## src/rtl/alu_rr_scheduler.sv

```systemverilog
// alu_rr_scheduler: round-robin sharing of one combinational ALU between two requesters.
// Latency: accept to resp_valid = WAIT+1 cycles for a legal op, 1 cycle for an illegal op.
// Backpressure: req*_ready only in IDLE; a held response blocks new grants until resp_ready.
// Optional feature macro: ALU_SCHED_STATS_EN adds grant_cnt0/grant_cnt1/err_cnt counters.
module alu_rr_scheduler #(
    parameter int W      = 4,
    parameter int SW     = 4,
    parameter int WAIT   = 1,
    parameter int MAX_OP = 13
) (
    input  logic          clk,
    input  logic          rst,
    input  logic          req0_valid,
    input  logic [W-1:0]  req0_a,
    input  logic [W-1:0]  req0_b,
    input  logic [SW-1:0] req0_s,
    output logic          req0_ready,
    input  logic          req1_valid,
    input  logic [W-1:0]  req1_a,
    input  logic [W-1:0]  req1_b,
    input  logic [SW-1:0] req1_s,
    output logic          req1_ready,
    output logic [W-1:0]  alu_a,
    output logic [W-1:0]  alu_b,
    output logic [SW-1:0] alu_s,
    input  logic [W-1:0]  alu_y,
    input  logic          alu_cout,
    output logic          resp_valid,
    input  logic          resp_ready,
    output logic [W-1:0]  resp_y,
    output logic          resp_cout,
    output logic          resp_id,
`ifdef ALU_SCHED_STATS_EN
    output logic [15:0]   grant_cnt0,
    output logic [15:0]   grant_cnt1,
    output logic [7:0]    err_cnt,
`endif
    output logic          resp_err
);

    localparam int CW = 4;
    localparam logic [SW-1:0] MAX_OP_V = SW'(MAX_OP);

    typedef enum logic [1:0] {
        ST_IDLE = 2'd0,
        ST_EXEC = 2'd1,
        ST_RESP = 2'd2
    } state_t;

    state_t         state_q;
    logic           last_grant_q;
    logic           hold_q;      // one dead IDLE cycle after each response handshake
    logic           op_id_q;
    logic [CW-1:0]  cnt_q;
    logic [W-1:0]   alu_a_q;
    logic [W-1:0]   alu_b_q;
    logic [SW-1:0]  alu_s_q;
    logic           resp_valid_q;
    logic [W-1:0]   resp_y_q;
    logic           resp_cout_q;
    logic           resp_id_q;
    logic           resp_err_q;

    logic           gnt_en;
    logic           gnt_id;
    logic [W-1:0]   gnt_a;
    logic [W-1:0]   gnt_b;
    logic [SW-1:0]  gnt_s;
    logic           gnt_illegal;

    // Round-robin pick: on contention the requester that did not win last time goes next.
    always_comb begin
        gnt_en = (state_q == ST_IDLE) && !hold_q && !rst && (req0_valid || req1_valid);
        if (req0_valid && req1_valid) begin
            gnt_id = ~last_grant_q;
        end else begin
            gnt_id = req1_valid;
        end
        gnt_a       = gnt_id ? req1_a : req0_a;
        gnt_b       = gnt_id ? req1_b : req0_b;
        gnt_s       = gnt_id ? req1_s : req0_s;
        gnt_illegal = (gnt_s > MAX_OP_V);
    end

    assign req0_ready = gnt_en & ~gnt_id;
    assign req1_ready = gnt_en &  gnt_id;

    assign alu_a      = alu_a_q;
    assign alu_b      = alu_b_q;
    assign alu_s      = alu_s_q;
    assign resp_valid = resp_valid_q;
    assign resp_y     = resp_y_q;
    assign resp_cout  = resp_cout_q;
    assign resp_id    = resp_id_q;
    assign resp_err   = resp_err_q;

    // Scheduler FSM: grant, hold ALU inputs for WAIT cycles, capture, hand back the result.
    always_ff @(posedge clk or posedge rst) begin
        if (rst) begin
            state_q      <= ST_IDLE;
            last_grant_q <= 1'b1;
            hold_q       <= 1'b0;
            op_id_q      <= 1'b0;
            cnt_q        <= '0;
            alu_a_q      <= '0;
            alu_b_q      <= '0;
            alu_s_q      <= '0;
            resp_valid_q <= 1'b0;
            resp_y_q     <= '0;
            resp_cout_q  <= 1'b0;
            resp_id_q    <= 1'b0;
            resp_err_q   <= 1'b0;
        end else begin
            hold_q <= 1'b0;
            case (state_q)
                ST_IDLE: begin
                    if (gnt_en) begin
                        last_grant_q <= gnt_id;
                        op_id_q      <= gnt_id;
                        if (gnt_illegal) begin
                            // Illegal select never reaches the ALU bus.
                            resp_valid_q <= 1'b1;
                            resp_err_q   <= 1'b1;
                            resp_y_q     <= '0;
                            resp_cout_q  <= 1'b0;
                            resp_id_q    <= gnt_id;
                            state_q      <= ST_RESP;
                        end else begin
                            alu_a_q <= gnt_a;
                            alu_b_q <= gnt_b;
                            alu_s_q <= gnt_s;
                            cnt_q   <= CW'(WAIT);
                            state_q <= ST_EXEC;
                        end
                    end
                end
                ST_EXEC: begin
                    cnt_q <= cnt_q - CW'(1);
                    if (cnt_q == CW'(1)) begin
                        resp_valid_q <= 1'b1;
                        resp_y_q     <= alu_y;
                        resp_cout_q  <= alu_cout;
                        resp_id_q    <= op_id_q;
                        resp_err_q   <= 1'b0;
                        state_q      <= ST_RESP;
                    end
                end
                ST_RESP: begin
                    if (resp_ready) begin
                        resp_valid_q <= 1'b0;
                        hold_q       <= 1'b1;
                        state_q      <= ST_IDLE;
                    end
                end
                default: state_q <= ST_IDLE;
            endcase
        end
    end

`ifdef ALU_SCHED_STATS_EN
    logic [15:0] grant_cnt0_q;
    logic [15:0] grant_cnt1_q;
    logic [7:0]  err_cnt_q;

    assign grant_cnt0 = grant_cnt0_q;
    assign grant_cnt1 = grant_cnt1_q;
    assign err_cnt    = err_cnt_q;

    // Saturating per-requester grant counters and illegal-op counter.
    always_ff @(posedge clk or posedge rst) begin
        if (rst) begin
            grant_cnt0_q <= '0;
            grant_cnt1_q <= '0;
            err_cnt_q    <= '0;
        end else begin
            if (req0_ready && (grant_cnt0_q != 16'hFFFF)) begin
                grant_cnt0_q <= grant_cnt0_q + 16'd1;
            end
            if (req1_ready && (grant_cnt1_q != 16'hFFFF)) begin
                grant_cnt1_q <= grant_cnt1_q + 16'd1;
            end
            if (gnt_en && gnt_illegal && (err_cnt_q != 8'hFF)) begin
                err_cnt_q <= err_cnt_q + 8'd1;
            end
        end
    end
`endif

endmodule

```

## config.mk

```make
export PLATFORM = asap7
export DESIGN_NAME = alu_rr_scheduler
export DESIGN_NICKNAME = d
export VERILOG_FILES = /design/src/rtl/alu_rr_scheduler.sv
export SDC_FILE = /design/constraint.sdc
export NUM_CORES = 1
export LEC_CHECK = 0
export ABC_AREA = 0
export ABC_CLOCK_PERIOD_IN_PS = 700
export BUFFER_PORTS_ARGS = -buffer_cell BUFx4_ASAP7_75t_R
export CAP_MARGIN = 30
export CELL_PAD_IN_SITES_DETAIL_PLACEMENT = 0
export CELL_PAD_IN_SITES_GLOBAL_PLACEMENT = 1
export CORE_UTILIZATION = 40
export CORNER = TC
export CTS_BUF_LIST = BUFx8_ASAP7_75t_R BUFx16f_ASAP7_75t_R
export DETAILED_ROUTE_END_ITERATION = 8
export GPL_ROUTABILITY_DRIVEN = 0
export GPL_TIMING_DRIVEN = 0
export HOLD_SLACK_MARGIN = 2.0
export PLACE_DENSITY = 0.86
export SLEW_MARGIN = 30
export SYNTH_ARGS = -nofsm -noshare
export SYNTH_HDL_FRONTEND = slang
export SYNTH_SLANG_ARGS = --single-unit
```

## constraint.sdc

```tcl
# times in ps, capacitances in fF
create_clock -name clk -period 700 [get_ports clk]
set_input_delay 210 -clock clk [delete_from_list [all_inputs] [get_ports clk]]
set_output_delay 210 -clock clk [all_outputs]
set_load 2 [all_outputs]
```

==> reports/metrics.cfg, run 1 <==
[logic_synthesis]
ys_ff_latch=29
ys_warn_count=1
netlist-cell-type-count=29
yosysSeqAreaShare_pct=46.8
avgSynthCellArea_sq_um=0.145
mappedNetlistArea_sq_um=23.5
syn_inst=162

[clock_tree]
clock_latency_ps=47
cts.clk_slew.worst_paths_ps=13
post_cts_resized=0
cts-root-buf=BUFx8
cts_buffer_depth=2
cts_setup_buffers=0
clock_sinks=29
cts_made_buffers=5
htree_levels=2
cts_hold_buf=0
tritoncts=built

[final_layout]
diodes=0
syn2layout_area_growth_pct=40.7
final_common_cell=BUFx4
final_cell_mix=55 x BUFx4, 29 x DFFASRHQNx1, 29 x TIEHIx1, 26 x INVx1, 22 x NAND2x1
fin_cells=309
layout-drive-gt1-share_pct=37.2
fin_nets=286
fin_area_sq_um=33.1

[sta]
fin_crit_sh_pct=96.1
setup_violations=0
worst_slew_pin_slew_ps=131
max_freq_mhz=1490
finalHoldViolCount=0
slew_headroom_pct=59.0
rsz0062_at_grt=no
report.final.slew_viol_count=0
fin_skew_ps=2.21
fin_crit_ps=673

[critical_path]
worstRegToRegCells=5
rr_endpoint=resp_cout$_DFFE_PP0P_
worstReg2RegStart=state_q[0]$_DFFE_PP0P_
worstPathMaxFanout=30
rrSetupSlack_ps=427
startpoint_type=primary input
required_ps=490
critPathArrivalTime_ps=463
critPathCaptureType=primary output
path_class=primary input to primary output

[global_routing]
grt_pass1_vias=1709
grt-ovfl-total=0
grt_pass1_wl_microns=744
track_usage_pct=6.55
grt_max_degree=31

[floorplan]
die_x_microns=9.66
initial_core_util_pct=40.8
core_sq_um=57.6
dieArea_sq_um=93.4
fp.dieH_microns=9.66
num_rows=28
ios=56

[routing]
m4_length_microns=35
drcViolationCount=0
wl_per_cell_microns=1.53
wl_m2_microns=175
wl_m3_microns=206
drt-initial-drc-count=16
dr_total_vias=1789
totalWireLength_microns=473
firstDrtPassIters=2
vias_per_cell=5.79
antenna_left=0

[worst_hold_path]
hold-path-endpoint=alu_s[1]$_DFFE_PP0P_
hold_start=alu_s[1]$_DFFE_PP0P_
hold_path.class=flop to flop
holdPathStages=1

[place]
post-place-cells=301
port_buffers=55
post-dp-hpwl_microns=372
placement.cell_area_sq_um=32.0

[pwr]
power_frac_clock_pct=16.2
p_per_area_nw_per_um2=8310
internal-power_w=0.000175
swShare_pct=36.4
vdd_drop_max_uv=1640
p_leak_nw=23.6
power_switching_w=0.000100
seqPwrFrac_pct=35.8
combPwrFrac_pct=48.0
p_total_w=0.000275

[flow_run]
drv_cap=0

[status]
outcome=finished, final reports clean

==> sequential cells by signal, indices dropped and copies added (netlist names) <==
register / count
resp_err: 1
alu_a: 4
resp_cout: 1
alu_b: 4
last_grant_q: 1
resp_y: 4
op_id_q: 1
alu_s: 4
cnt_q: 4
hold_q: 1
resp_id: 1
state_q: 2
resp_valid: 1
==> power by group through the flow <==
stage | Sequential (W) | Combinational [W] | Clock, W
6_report | 0.0000983 | 0.000132 | 0.0000446
5_1_grt | 0.0000999 | 0.000138 | 0.0000468
4_1_cts | 0.0000986 | 0.000133 | 0.0000453
3_5_place_dp | 0.0000997 | 0.000133 | 0
3_3_place_gp | 0.0000995 | 0.000132 | 0
2_1_floorplan | 0.0000976 | 0.0000908 | 0
==> routing by layer <==
metal | up-vias | share of wire (%) | track usage (%)
M2 | 948 | 37 | 13.2
M6 | 0 | 0 | 0
M4 | 47 | 7.4 | 2.18
M5 | 0 | 12 | 5.63
M1 | 698 | - | -
M3 | 96 | 44 | 11.7
M7 | - | 0 | 0
==> cell usage after synthesis, drive strengths merged <==
| master | instances | share of area, % |
|---|---|---|
| XNOR2 | 1 | 0.68 |
| NOR3 | 2 | 1.4 |
| AO211 | 1 | 0.99 |
| INV | 28 | 5.3 |
| AND3 | 7 | 2.7 |
| OA22 | 1 | 0.62 |
| AO221 | 2 | 1.2 |
| AND4 | 9 | 3.9 |
| OR3 | 2 | 0.74 |
| OA211 | 3 | 1.5 |
| NOR2 | 1 | 0.37 |
| BUF | 7 | 3.0 |
| AO32 | 6 | 3.0 |
| DFFASRHQN | 29 | 47 |
| AOI22 | 3 | 1.9 |
| AOI21 | 14 | 7.0 |
| OA21 | 4 | 1.7 |
| AND5 | 1 | 1.2 |
| TIEHI | 1 | 0.19 |
| OAI21 | 6 | 3.0 |
| AND2 | 6 | 2.2 |
| OR2 | 3 | 1.1 |
| NAND2 | 23 | 8.8 |
| AO21 | 2 | 0.74 |
==> cells by family after synthesis <==
logic type | share of synthesized area [%]
AND/OR/NAND/NOR | 22.5
AO/OA/AOI/OAI | 21.6
buffers and inverters | 8.26
flip-flops | 46.8
XOR/XNOR | 0.683
other | 0.186
==> layout make-up <==
class / instances / area, sq um
fill: 347 / 24.5
sequential: 29 / 11.0
multi-input combinational: 97 / 10.5
timing repair buffer: 55 / 5.61
tap: 56 / 1.63
tie: 29 / 1.27
inverter: 28 / 1.25
clock buffer: 5 / 0.875
buffer: 7 / 0.700
clock inverter: 3 / 0.204
==> metrics by stage <==
step | setup WS (ps) | hold WS (ps) | util, % | setup TNS, ps
3_3_place_gp | -39.3 | 57.7 | 55.5 | -65.1
4_1_cts | 25.9 | 57.2 | 57.4 | 0
6_report | 27.0 | 57.1 | 57.4 | 0
3_5_place_dp | 27.2 | 57.1 | 55.5 | 0
2_1_floorplan | 40.3 | 55.2 | - | 0
5_1_grt | 12.9 | 59.0 | 57.4 | 0
==> critical path, cell delays in order <==
cell and delay [ps]:
BUFx4 23, INVx2 56, AND3x2 53, BUFx6f 25, BUFx4f 28, NAND2x1 20
INVx1 14, BUFx4 26
==> worst max path at each step <==
stage,startpoint,endpoint,slack [ps],cells after the start
global route,rst,req1_ready,13,8
finish,rst,req1_ready,27,8
detailed placement,rst,req1_ready,27,8
floorplan,rst,req1_ready,40,6
global placement,rst,req1_ready,-39,8
CTS,rst,req1_ready,26,8
Power figures use the tool's default switching activity.
==> inputs of run 2 (changes only) <==
ABC_CLOCK_PERIOD_IN_PS = 720   (was 700)
CTS_BUF_LIST = default   (was BUFx8_ASAP7_75t_R BUFx16f_ASAP7_75t_R)
clock period = 720 ps   (was 700 ps; I/O delays follow)
==> run 2 against run 1 <==
Effect of this change: global-route usage shrank 0.096 points; worst hold slack lost 1.2 ps; non-clock buffer count is the same; critical path depth is the same; cell count is the same; die area is the same; combinational power shrank 3%; count of clock-buffer cells in the layout grew 2; clock skew grew 3.8 ps; flip-flop and latch count is the same; clock power shrank 17%; worst setup slack gained 7.2 ps; critical endpoint unchanged; largest power group unchanged.
==> reports/metrics.cfg, run 2 (synthesized netlist as in run 1, its figures left out) <==
[sta]
report.final.slew_viol_count=0
fin_skew_ps=6.00
setup_violations=0
fin_crit_sh_pct=95.2
holdWs_ps=55.9
fin_crit_ps=686
finalHoldViolCount=0
worst_slew_pin_slew_ps=132
max_freq_mhz=1460
slew_headroom_pct=58.8
rsz0062_at_grt=no

[critical_path]
critPathCaptureType=primary output
crit_top_cell=BUFx4
cpPeakStageDelay_ps=56
slowest_stage=INVx2
critPathArrivalTime_ps=470
startpoint=rst
rr_endpoint=resp_cout$_DFFE_PP0P_
worstPathMaxFanout=30
cp_top_family=buffers and inverters
path_buf_inv=6
crit_cells=8
rrSetupSlack_ps=441
path_class=primary input to primary output
cp_cell_sequence=BUFx4 -> INVx2 -> AND3x2 -> BUFx6f -> BUFx4f -> NAND2x1 -> INVx1 -> BUFx4
startpoint_type=primary input
required_ps=504
worstReg2RegStart=state_q[0]$_DFFE_PP0P_
worstRegToRegCells=5
crit_end=req1_ready

[floorplan]
dieArea_sq_um=93.4
num_rows=28
fp.dieH_microns=9.66
core_sq_um=57.6
ios=56
die_x_microns=9.66
initial_core_util_pct=40.8

[final_layout]
fillers=346
final_cell_mix=55 x BUFx4, 29 x DFFASRHQNx1, 29 x TIEHIx1, 26 x INVx1, 22 x NAND2x1
multi_input_area_sq_um=10.5
syn2layout_area_growth_pct=39.8
fin_area_sq_um=32.8
regArea_sq_um=11.0
fin_nets=286
layout-drive-gt1-share_pct=37.2
final_common_cell=BUFx4
diodes=0

[routing]
firstDrtPassIters=4
dr_total_vias=1769
drcViolationCount=0
antenna_left=0
vias_per_cell=5.72
wl_per_cell_microns=1.51
totalWireLength_microns=468
drt-initial-drc-count=21

[clock_tree]
cts_buffer_depth=2
cts_made_buffers=5
tritoncts=built
htree_levels=2
cts-root-buf=BUFx2
cts_setup_buffers=0
cts.clk_slew.worst_paths_ps=28
cts_hold_buf=0
clock_sinks=29
post_cts_resized=0
clock_latency_ps=51

[global_routing]
grt-ovfl-total=0
grt_pass1_vias=1713
grt_pass1_wl_microns=741
track_usage_pct=6.45
grt_max_degree=31

[pwr]
vdd_drop_max_uv=1340
p_leak_nw=23.2
p_per_area_nw_per_um2=7920
p_total_w=0.000260

[place]
port_buffers=55
placement.cell_area_sq_um=32.0
post-dp-hpwl_microns=372

[worst_hold_path]
hold_path.class=flop to flop

[flow_run]
drv_cap=0

[status]
outcome=finished, final reports clean

## run 2: worst min-delay path by stage
stage	startpoint	slack, ps	endpoint	cells past startpoint
6_report	alu_b[0]$_DFFE_PP0P_	56	alu_b[0]$_DFFE_PP0P_	1
3_3_place_gp	alu_s[0]$_DFFE_PP0P_	58	alu_s[0]$_DFFE_PP0P_	1
5_1_grt	alu_b[0]$_DFFE_PP0P_	58	alu_b[0]$_DFFE_PP0P_	1
2_1_floorplan	alu_s[1]$_DFFE_PP0P_	55	alu_s[1]$_DFFE_PP0P_	1
3_5_place_dp	alu_s[3]$_DFFE_PP0P_	57	alu_s[3]$_DFFE_PP0P_	1
4_1_cts	alu_s[3]$_DFFE_PP0P_	56	alu_s[3]$_DFFE_PP0P_	1
## run 2: cell type report
class / instances / area share [%]
sequential: 29 / 33.5
multi-input combinational: 97 / 32.0
timing repair buffer: 55 / 17.1
tap: 56 / 4.97
tie: 29 / 3.86
inverter: 28 / 3.82
clock buffer: 7 / 2.35
buffer: 7 / 2.13
clock inverter: 1 / 0.266
## run 2: routing by layer
metal / GRT usage, % / wire length (microns) / vias up
M5: 5.06 / 53 / 0
M1: - / - / 698
M7: 0 / 0 / -
M3: 11.7 / 211 / 104
M6: 0 / 0 / 0
M2: 13.2 / 165 / 923
M4: 2.18 / 38 / 44
## run 2: power by group
| group | leakage, nW | switching (W) | internal (W) |
|---|---|---|---|
| combinational | 17.0 | 0.0000615 | 0.0000668 |
| clock | 1.06 | 0.0000176 | 0.0000193 |
| sequential | 5.12 | 0.0000172 | 0.0000777 |
| total | 23.2 | 0.0000962 | 0.000164 |
## run 2: stage by stage
step	setup slack, ps	TNS [ps]	utilization [%]	cells
floorplan	48.3	0	-	190
global placement	-31.3	-49.1	55.5	301
detailed placement	35.2	0	55.5	301
CTS	33.9	0	57.0	309
global route	20.9	0	57.0	309
finish	34.2	0	57.0	309
## run 2: worst register-to-register path: stages, from the launching register on
cell,delay [ps]
DFFASRHQNx1,87
OA211x2,54
AND3x2,23
NOR3x1,22
AO211x2,43
AO32x1,33
